==> src/rtl/dwt_fetch_sequencer.sv <==
// Fetch sequencer for one lifting-DWT level: reads x[2n], x[2n+1], x[2n+2] per pair
// from sample RAM and hands them, with the dwt operand selects, to the datapath.
module dwt_fetch_sequencer #(
    parameter int DATA_W    = 32,
    parameter int ADDR_W    = 10,
    parameter int N_SAMPLES = 512
) (
    input  logic              clk,
    input  logic              rst_n,
    input  logic              start,
    output logic              busy,
    output logic              done,
    output logic              mem_rd_en,
    output logic [ADDR_W-1:0] mem_addr,
    input  logic [DATA_W-1:0] mem_rdata,
    output logic [DATA_W-1:0] y2n,
    output logic [DATA_W-1:0] y2n_1,
    output logic [DATA_W-1:0] y2na,
    output logic [1:0]        s1,
    output logic              s2,
    output logic              s3,
    output logic              s4,
    output logic              s5,
    output logic              s6,
    output logic [ADDR_W-1:0] pair_idx,
    output logic              out_valid,
    input  logic              out_ready
);

    localparam int N_PAIRS = N_SAMPLES / 2;
    localparam logic [ADDR_W:0]   FRAME_LEN   = (ADDR_W + 1)'(N_SAMPLES);
    localparam logic [ADDR_W-1:0] MIRROR_ADDR = ADDR_W'(N_SAMPLES - 2);
    localparam logic [ADDR_W-1:0] LAST_PAIR   = ADDR_W'(N_PAIRS - 1);

    typedef enum logic [2:0] {
        IDLE,
        FETCH0,
        FETCH1,
        FETCH2,
        CAPT,
        PRESENT,
        DONE
    } state_t;

    state_t state;
    logic   mirror;

    logic [ADDR_W:0]   even_wide;
    logic [ADDR_W-1:0] even_addr;
    logic              wrap;
    logic              first_pair;
    logic              last_pair;

    // 2n+2 is formed one bit wider so the frame-end test survives N_SAMPLES == 2**ADDR_W
    assign even_wide  = {pair_idx, 1'b0};
    assign even_addr  = pair_idx << 1;
    assign wrap       = (even_wide + (ADDR_W + 1)'(2)) == FRAME_LEN;
    assign first_pair = pair_idx == '0;
    assign last_pair  = pair_idx == LAST_PAIR;

    assign s2 = out_valid & out_ready;

    always_ff @(posedge clk) begin
        if (!rst_n) begin
            state     <= IDLE;
            busy      <= 1'b0;
            done      <= 1'b0;
            mem_rd_en <= 1'b0;
            mem_addr  <= '0;
            y2n       <= '0;
            y2n_1     <= '0;
            y2na      <= '0;
            s1        <= 2'b00;
            s3        <= 1'b0;
            s4        <= 1'b0;
            s5        <= 1'b0;
            s6        <= 1'b0;
            pair_idx  <= '0;
            out_valid <= 1'b0;
            mirror    <= 1'b0;
        end else begin
            case (state)
                IDLE: begin
                    done <= 1'b0;
                    if (start) begin
                        state     <= FETCH0;
                        busy      <= 1'b1;
                        pair_idx  <= '0;
                        mem_rd_en <= 1'b1;
                        mem_addr  <= '0;
                        s6        <= 1'b1;
                    end
                end
                FETCH0: begin
                    state    <= FETCH1;
                    s6       <= 1'b0;
                    mem_addr <= even_addr + ADDR_W'(1);
                end
                FETCH1: begin
                    state    <= FETCH2;
                    y2n      <= mem_rdata;
                    mirror   <= wrap;
                    mem_addr <= wrap ? MIRROR_ADDR : even_addr + ADDR_W'(2);
                end
                FETCH2: begin
                    state     <= CAPT;
                    y2n_1     <= mem_rdata;
                    mem_rd_en <= 1'b0;
                end
                CAPT: begin
                    state     <= PRESENT;
                    y2na      <= mem_rdata;
                    out_valid <= 1'b1;
                    s1        <= {last_pair, first_pair};
                    s3        <= first_pair;
                    s4        <= last_pair;
                    s5        <= mirror;
                end
                PRESENT: begin
                    if (out_ready) begin
                        out_valid <= 1'b0;
                        s1        <= 2'b00;
                        s3        <= 1'b0;
                        s4        <= 1'b0;
                        s5        <= 1'b0;
                        if (last_pair) begin
                            state <= DONE;
                            done  <= 1'b1;
                            busy  <= 1'b0;
                        end else begin
                            state     <= FETCH0;
                            pair_idx  <= pair_idx + ADDR_W'(1);
                            mem_rd_en <= 1'b1;
                            mem_addr  <= even_addr + ADDR_W'(2);
                        end
                    end
                end
                DONE: begin
                    state <= IDLE;
                    done  <= 1'b0;
                end
                default: state <= IDLE;
            endcase
        end
    end

endmodule

==> config.mk <==
export PLATFORM = asap7
export DESIGN_NAME = dwt_fetch_sequencer
export DESIGN_NICKNAME = d
export VERILOG_FILES = /design/src/rtl/dwt_fetch_sequencer.sv
export SDC_FILE = /design/constraint.sdc
export NUM_CORES = 1
export LEC_CHECK = 0
export BUFFER_PORTS_ARGS = -buffer_cell BUFx2_ASAP7_75t_R
export CORE_ASPECT_RATIO = 1.1
export CORE_MARGIN = 1
export CORE_UTILIZATION = 55
export CORNER = WC
export DETAILED_ROUTE_END_ITERATION = 12
export GPL_ROUTABILITY_DRIVEN = 1
export GPL_TIMING_DRIVEN = 0
export HOLD_SLACK_MARGIN = 8.0
export PLACE_DENSITY = 0.82
export SLEW_MARGIN = 10
export SYNTH_ARGS = -nofsm -noshare
export SYNTH_HDL_FRONTEND = slang
export SYNTH_SLANG_ARGS = --single-unit
export TNS_END_PERCENT = 10
==> constraint.sdc <==
# times in ps, capacitances in fF
create_clock -name clk -period 730 [get_ports clk]
set_input_delay 36.5 -clock clk [delete_from_list [all_inputs] [get_ports clk]]
set_output_delay 36.5 -clock clk [all_outputs]
set_load 2 [all_outputs]
==> reports/metrics.yaml, run 1 <==
layout:
  final_util: 0.681
  n_fill_cell: 885
  postLayoutCellArea_um2: 114
  nets: 1007
  n_antenna_cell: 0
  stdcell_count: 1084
  synthToLayoutAreaGrowth_pct: 21.6
  final_layout_size_suffix_gt1_frac: 0.565
timing:
  fin_crit_ps: 552
  final.setup.tns_ps: 0
  fin_ws_ps: 178
  rsz0062_at_grt: "false"
  timing.fmax_mhz: 1810
  slew_headroom: 0.591
  period_share: 0.756
  finalHoldViolCount: 0
  report.final.setup_viol: 0
  worst_pin_slew_ps: 131
  skew_ps: 9.63
  drv_slew: 0
power:
  vdd_drop_max_mv: 1.73
  clkPwrFrac: 0.319
  internal-power_mw: 0.369
  p_switching_mw: 0.161
  leakagePower_nw: 1730
  comb_power_share: 0.294
  p_seq_frac: 0.386
  powerDensity_mw_per_mm2: 4680
  p_sw_frac: 0.303
routing:
  firstDrtPassIters: 6
  ant_nets: 0
  wl_per_cell_um: 2.00
  routed_wl_um: 2170
  vias: 7550
  drt_iter0_drc: 102
  drcViolationCount: 0
  routed_via_density: 6.96
placement:
  io_buffers: 161
  dpl_cell_area_um2: 108
  detailed_place_hpwl_um: 1630
  gp_congestion: 0.564
  dp_cells: 1049
  place_ws_ps: 184
logic_synthesis:
  synth_area_um2: 93.5
  synth_area_per_cell_um2: 0.119
  yosysWarnings: 1
  synth_compound_area_frac: 0.224
  ys_ff_latch: 128
  yosys.area.top_type: "DFFHQNx1"
  yosysUniqueCellTypes: 33
  synthCells: 788
  synthArstFlopShare: 0
  synth_fa_ha_area_frac: 0
  synth_comb_area_leader: "compound AO/OA/AOI/OAI gates"
  syn_nets: 824
  synthFlopType: "DFFHQNx1"
  synth_top_area_frac: 0.399
  synthXorXnorAreaFrac: 0.00514
  ys_top_cells_by_area: "DFFHQNx1 (40%), OA211x2 (13%), BUFx2 (12%)"
  seq_area_frac_synth: 0.399
  synthSimpleGateAreaFrac: 0.174
setup_path:
  worst_ep_arrival_time_ps: 656
  cp_common_cell: "BUFx6f"
  reg2reg_depth: 10
  worst_setup_path_end_kind: "flip-flop"
  cp.buffers_inverters: 5
  r2r-start: "pair_idx[4]"
  crit_fanout: 10
  cp-start-kind: "flip-flop"
  cp_cell_sequence: "BUFx6f -> OR5x1 -> BUFx3 -> OR5x1 -> BUFx6f -> OA211x2 -> BUFx6f -> OAI21x1 -> OA211x2 -> BUFx6f"
  cp.required_ps: 834
  path_delay_family: "buffers and inverters"
  rrSetupSlack_ps: 178
  crit_path_start: "pair_idx[4]"
  slowest_delay_ps: 81
  crit_end: "pair_idx[8]"
  critPathSlowestCell: "DFFHQNx1"
  timing.rr.end: "pair_idx[8]"
  critical_path_depth: 10
  critPathKind: "reg -> reg"
floorplanning:
  die_w_um: 14.4
  initial_core_util: 0.560
  dieArea_um2: 226
  core_area_um2: 167
  die-height_um: 15.7
  ioPinCount: 163
  std_cell_rows: 50
clock_tree:
  cts-resized-gates: 0
  hold_buffers: 3
  cts_root_buf: "BUFx4"
  clkSinkCount: 128
  cts_buffer_depth: 2
  clock_latency_ps: 126
  path_clk_slew_ps: 23
  cts_inserted_buffers: 17
  cts_tree: "done"
  htreeDepth: 4
  cts_setup_buffers: 0
global_route:
  grt.total_usage: 0.115
  grt_start_max_net_pins: 17
  grt-ovfl-total: 0
  grt_pass1_wl_um: 3310
  first_global_vias: 6678
worst_hold_path:
  hold_class: "in -> reg"
run_status:
  status: "complete, no violations"
run:
  maxCapViolations: 0
[worst reg2reg max path, delay by kind of cell, from the launching register on]
family	cells	stage delay, ps
compound gates	3	118
buf+inv	5	180
flops	1	81
simple gates	2	153
[cells in the final DEF (no fill, tap or decap), types with 2 or more instances in the layout]
cell type  instances
AND2x2            17
AND3x1            10
AND4x1             4
AND5x1             3
AO21x1             8
AO221x1            6
AO22x1             2
AO32x1             8
AOI211x1           2
AOI21x1            2
AOI221x1           2
BUFx10            16
BUFx2            318
BUFx3              8
BUFx6f             6
DFFHQNx1         128
INVx1            129
INVx3              6
INVx6              6
NAND2x1           12
NOR2x1            17
OA211x2          108
OA21x2            22
OA31x2             2
OA33x2             2
OAI21x1            9
OAI22x1            2
OR2x2             37
OR3x1             75
OR4x1              6
OR5x1              2
XNOR2x2            2
[worst min-delay path by stage]
stage	from	endpoint	slack [ps]	depth (start not counted)
6_report	mem_rdata[25]	y2na[25]	12	4
5_1_grt	mem_rdata[14]	y2na[14]	8	4
4_1_cts	mem_rdata[12]	y2na[12]	12	4
3_5_place_dp	done	done	85	1
3_3_place_gp	done	done	85	1
2_1_floorplan	start	busy	74	2
[metrics by stage]
stage | power (mW) | hold slack, ps
detailed placement | 0.367 | 85.3
floorplan | 0.326 | 73.8
global placement | 0.366 | 84.5
CTS | 0.533 | 12.2
global route | 0.546 | 8.01
finish | 0.532 | 12.0
[cell families (layout without fill, tap and decap cells)]
| group | count (synthesis) | after routing |
|---|---|---|
| and+or+nand+nor | 183 | 183 |
| xor gates and xnor gates | 3 | 3 |
| AOI/OAI and AO/OA | 177 | 177 |
| DFF | 128 | 128 |
| buffers and inverters | 297 | 493 |
[registers in the layout, indices dropped and copies added, names as in the netlist]
register   flops
s6             1
done           1
mem_rd_en      1
s5             1
y2n_1         32
out_valid      1
state          3
pair_idx      10
s1             2
mirror         1
mem_addr      10
busy           1
y2na          32
y2n           32
[cell usage after synthesis (9+ instances only)]
cell	number
OA21x2	22
OR3x1	75
OR2x2	37
OAI21x1	9
OA211x2	108
NAND2x1	12
BUFx2	153
AND2x2	17
INVx1	129
NOR2x1	17
AND3x1	10
DFFHQNx1	128
[power by group through the flow]
| stage | Clock, mW | Combinational, mW | Sequential [mW] |
|---|---|---|---|
| 2_1_floorplan | 0 | 0.116 | 0.211 |
| 3_3_place_gp | 0 | 0.155 | 0.211 |
| 3_5_place_dp | 0 | 0.156 | 0.211 |
| 6_report | 0.170 | 0.157 | 0.206 |
| 5_1_grt | 0.177 | 0.163 | 0.206 |
| 4_1_cts | 0.170 | 0.157 | 0.206 |
[layout make-up]
type	instances	area (um^2)	share of cell area
clock inverters	13	1.46	0.0128
inverters	130	5.70	0.0501
plain buffers	167	12.7	0.112
clock buffers	19	3.88	0.0341
multi-input cells	363	37.8	0.332
repair buffers	164	12.0	0.105
flip-flops and latches	128	37.3	0.328
well taps	100	2.92	0.0256
[per-layer routing]
metal  track usage  part of all wire  wire [um]  up-vias
M7               0                 0          0        -
M6               0                 0          0        0
M5          0.0394             0.048        105        0
M4          0.0350              0.11        235      123
M3           0.239              0.49       1050      564
M2           0.248              0.36        778     3964
M1               -                 -          -     2899
Power figures use the tool's default switching activity.
==> inputs of run 2 (changes only) <==
Settings changed: CORE_UTILIZATION 55 to 50, PLACE_DENSITY 0.82 to 0.78.
Clock period 730 ps to 450 ps, I/O delays scaled along.
==> reports/metrics.yaml, run 2 (synthesis results as in run 1) <==
run_status:
  status: "complete, but fails checks"
  violations: "setup timing"
routing:
  ant_nets: 0
  drcViolationCount: 0
  drt_iter0_drc: 145
  routed_wl_um: 2300
  firstDrtPassIters: 3
  vias: 7741
  wl_per_cell_um: 2.05
  routed_via_density: 6.91
global_route:
  busiest_layer: "M2"
  grt.total_usage: 0.114
  grtUsagem2: 0.253
  first_global_vias: 7052
  grt-ovfl-total: 0
  grt_use_m3: 0.235
  grt_pass1_wl_um: 3560
  grtUsagem4: 0.0329
  grt_start_max_net_pins: 17
placement:
  dp_cells: 1053
  place_ws_ps: -98.9
  dpl_cell_area_um2: 108
  detailed_place_hpwl_um: 1670
  gp_congestion: 0.560
  io_buffers: 161
clock_tree:
  htreeDepth: 4
  path_clk_slew_ps: 23
  clock_latency_ps: 123
  cts_tree: "done"
  cts_root_buf: "BUFx4"
  cts_inserted_buffers: 17
  cts_buffer_depth: 2
  clkSinkCount: 128
setup_path:
  cp.buffers_inverters: 3
  cp_common_cell: "BUFx2"
  critPathSlowestCell: "DFFHQNx1"
  critPathKind: "reg -> reg"
  rrSetupSlack_ps: -28
  cp-start-kind: "flip-flop"
  r2r-start: "state[0]"
  cp_cell_sequence: "BUFx2 -> INVx1 -> AND2x2 -> BUFx2 -> AO32x1 -> AO221x1 -> OA21x2"
  cp.required_ps: 565
  path_delay_family: "buffers and inverters"
  worst_ep_arrival_time_ps: 593
  reg2reg_depth: 7
  worst_setup_path_end_kind: "flip-flop"
  slowest_delay_ps: 101
  crit_fanout: 10
  timing.rr.end: "mem_addr[8]"
layout:
  final_util: 0.644
  n_antenna_cell: 0
  top_regs: "y2n: 32 flops, y2n_1: 32 flops, y2na: 32 flops"
  nets: 1042
  final_layout_size_suffix_gt1_frac: 0.587
  final_cell_mix: "BUFx2 (350), INVx1 (128), DFFHQNx1 (128)"
  stdcell_count: 1121
  postLayoutCellArea_um2: 118
  synthToLayoutAreaGrowth_pct: 25.9
  mostFrequentLayoutCell: "BUFx2"
timing:
  report.final.setup_viol: 33
  finalHoldViolCount: 0
  final.setup.tns_ps: -334
  drv_slew: 0
  slew_headroom: 0.575
  fin_crit_ps: 478
  worst_pin_slew_ps: 136
  skew_ps: 8.16
  timing.fmax_mhz: 2090
  holdWs_ps: 14.5
  rsz0062_at_grt: "true"
  fin_ws_ps: -27.5
  period_share: 1.06
power:
  leakagePower_nw: 1790
  power_mw: 0.922
  vdd_drop_max_mv: 3.25
  powerDensity_mw_per_mm2: 7830
floorplanning:
  dieArea_um2: 246
  die-height_um: 16.3
  die_w_um: 15.0
  std_cell_rows: 52
  initial_core_util: 0.512
  ioPinCount: 163
  core_area_um2: 183
worst_hold_path:
  hold_start: "rst_n"
  min_to: "pair_idx[9]"
  hold_class: "in -> reg"
  whs_path_depth: 4
run:
  maxCapViolations: 0
-- run 2: layout make-up --
type / count / area [um^2]
Timing Repair Buffer: 210 / 15.6
Tap cell: 104 / 3.03
Clock buffer: 24 / 5.50
Inverter: 130 / 5.72
Clock inverter: 6 / 0.627
Buffer: 156 / 11.7
Fill cell: 979 / 65.0
Sequential cell: 128 / 37.3
Multi-Input combinational cell: 363 / 38.3
-- run 2: how the worst max path moves through the flow --
stage / startpoint / end / cells after the start / slack [ps]
detailed placement: pair_idx[4] / pair_idx[8] / 10 / -99
finish: state[0] / mem_addr[8] / 7 / -28
floorplan: pair_idx[4] / pair_idx[8] / 10 / -79
global placement: pair_idx[4] / pair_idx[8] / 10 / -96
global route: pair_idx[2] / pair_idx[8] / 7 / -33
CTS: pair_idx[2] / pair_idx[8] / 9 / -60
-- run 2: repair_timing --
| item | 4_1_cts | 5_1_grt |
|---|---|---|
| gates resized for setup | 18 | 6 |
| pin swaps | 21 | 11 |
| hold endpoints to repair | 96 | 0 |
| gates cloned | 1 | 1 |
| hold buffers | 37 | 0 |
| endpoints found under the setup margin | 87 | 117 |
| setup buffers | 9 | 1 |
-- run 2: tightest hold or removal path: stages --
cell    delay [ps]
BUFx2           39
AND5x1          43
AO32x1          27
BUFx3           25
-- run 2: report_power, final --
group / internal [mW] / leakage (nW) / switching [mW]
combinational: 0.127 / 1330 / 0.136
sequential: 0.323 / 333 / 0.0106
clock: 0.210 / 127 / 0.113
total: 0.660 / 1790 / 0.260
-- run 2: routing by layer --
metal	routed length [um]	share of wire
M4	267	0.12
M7	0	0
M3	1100	0.48
M6	0	0
M5	87	0.038
M2	840	0.37
==> inputs of run 3 (changes only) <==
Settings changed: CORE_UTILIZATION 50 to 60, PLACE_DENSITY 0.78 to 0.88.
Clock period 450 ps to 597 ps, I/O delays scaled along.
==> reports/metrics.yaml, run 3 (synthesis results as in run 1) <==
routing:
  routed_via_density: 7.00
  wl_m3_um: 1100
  wl_m2_um: 718
  firstDrtPassIters: 4
  ant_nets: 0
  drcViolationCount: 0
  vias: 7758
  routed_wl_um: 2200
  drt_iter0_drc: 193
  routed.top_layer: "M5"
  wl_per_cell_um: 1.99
  routed-wl-m4_um: 263
layout:
  top_regs: "y2n: 32 flops, y2n_1: 32 flops, y2na: 32 flops"
  n_antenna_cell: 0
  mostFrequentLayoutCell: "BUFx2"
  synthToLayoutAreaGrowth_pct: 24.4
  multiInputGateArea_um2: 37.8
  final_layout_size_suffix_gt1_frac: 0.577
  n_fill_cell: 728
  stdcell_count: 1108
  final_cell_mix: "BUFx2 (346), INVx1 (129), DFFHQNx1 (128)"
  postLayoutCellArea_um2: 116
  nets: 1035
  regArea_um2: 37.3
  final_util: 0.759
global_route:
  grt_pass1_wl_um: 3320
  grt.total_usage: 0.125
  grt-ovfl-total: 0
  first_global_vias: 6831
  grt_start_max_net_pins: 17
setup_path:
  critPathKind: "reg -> reg"
  crit_fanout: 10
  cp.buffers_inverters: 5
  worst_ep_arrival_time_ps: 661
  cp-start-kind: "flip-flop"
  cp_cell_sequence: "BUFx6f -> OR5x1 -> BUFx3 -> OR5x1 -> BUFx6f -> OA211x2 -> BUFx6f -> OAI21x1 -> OA211x2 -> BUFx6f"
  critPathSlowestCell: "DFFHQNx1"
  slowest_delay_ps: 83
  cp.required_ps: 699
  cp_common_cell: "BUFx6f"
  worst_setup_path_end_kind: "flip-flop"
  path_delay_family: "buffers and inverters"
placement:
  io_buffers: 161
  dpl_cell_area_um2: 108
  gp_congestion: 0.581
  dp_cells: 1045
  detailed_place_hpwl_um: 1620
clock_tree:
  clock_latency_ps: 124
  cts_buffer_depth: 2
  cts_tree: "done"
  cts_inserted_buffers: 17
  htreeDepth: 4
  cts-resized-gates: 0
  cts_root_buf: "BUFx4"
  path_clk_slew_ps: 22
  clkSinkCount: 128
  cts_setup_buffers: 0
power:
  powerDensity_mw_per_mm2: 5880
  vdd_drop_max_mv: 2.19
  leakagePower_nw: 1780
timing:
  skew_ps: 8.47
  worst_pin_slew_ps: 125
  slew_headroom: 0.610
  rsz0062_at_grt: "false"
  report.final.setup_viol: 0
  final.setup.tns_ps: 0
  fin_crit_ps: 558
  finalHoldViolCount: 0
  drv_slew: 0
  period_share: 0.935
  timing.fmax_mhz: 1790
floorplanning:
  die-height_um: 15.1
  core_area_um2: 153
  std_cell_rows: 48
  initial_core_util: 0.610
  dieArea_um2: 210
  ioPinCount: 163
  die_w_um: 13.9
run_status:
  status: "complete, no violations"
run:
  maxCapViolations: 0
worst_hold_path:
  hold_class: "in -> reg"
==> run 3: cell count changes in the layout (fill, tap and decap cells not counted), sizes merged <==
cell  delta
INV      -2
BUF      -3
==> run 3: final timing paths <==
kind	to	slack, ps	startpoint	cells past startpoint
min	mem_addr[7]	11	rst_n	4
max reg2reg	pair_idx[8]	39	pair_idx[2]	10
min reg2reg	done	88	done	1
max	pair_idx[8]	39	pair_idx[2]	10
==> run 3: worst reg2reg max path, stage by stage (launching register included) <==
cell      delay, ps
DFFHQNx1         83
BUFx6f           39
OR5x1            70
BUFx3            41
OR5x1            82
BUFx6f           39
OA211x2          57
BUFx6f           41
OAI21x1          15
OA211x2          44
BUFx6f           24
==> run 3: metal layers <==
metal / track usage / vias up
M1: - / 2955
M2: 0.259 / 4031
M3: 0.263 / 634
M4: 0.0367 / 138
M5: 0.0513 / 0
M6: 0 / 0
M7: 0 / -
==> run 3: layout make-up <==
cell class                 instances  share of cell area
buffer                           167               0.109
clock buffer                      28              0.0494
multi-input combinational        363               0.325
inverter                         130              0.0490
timing repair buffer             192               0.120
clock inverter                     4             0.00251
sequential                       128               0.321
tap                               96              0.0241
==> run 3: power by group <==
part	leakage [nW]	internal, mW	switching (mW)
clock	122	0.158	0.0805
sequential	333	0.244	0.00804
combinational	1320	0.0932	0.0998
total	1780	0.494	0.188
==> run 3: through the flow <==
stage | hold slack, ps | power (mW) | setup slack [ps]
after floorplan | 67.2 | 0.399 | 66.6
final | 11.4 | 0.685 | 38.6
after CTS | 8.06 | 0.682 | 44.0
after detailed placement | 85.7 | 0.448 | 45.7
after global placement | 84.4 | 0.447 | 51.0
after global routing | 6.45 | 0.702 | 31.6
==> run 3: what timing repair did <==
item	in CTS	in global routing
hold endpoints to repair	15	34
hold buffers	12	19
endpoints found under the setup margin	0	0
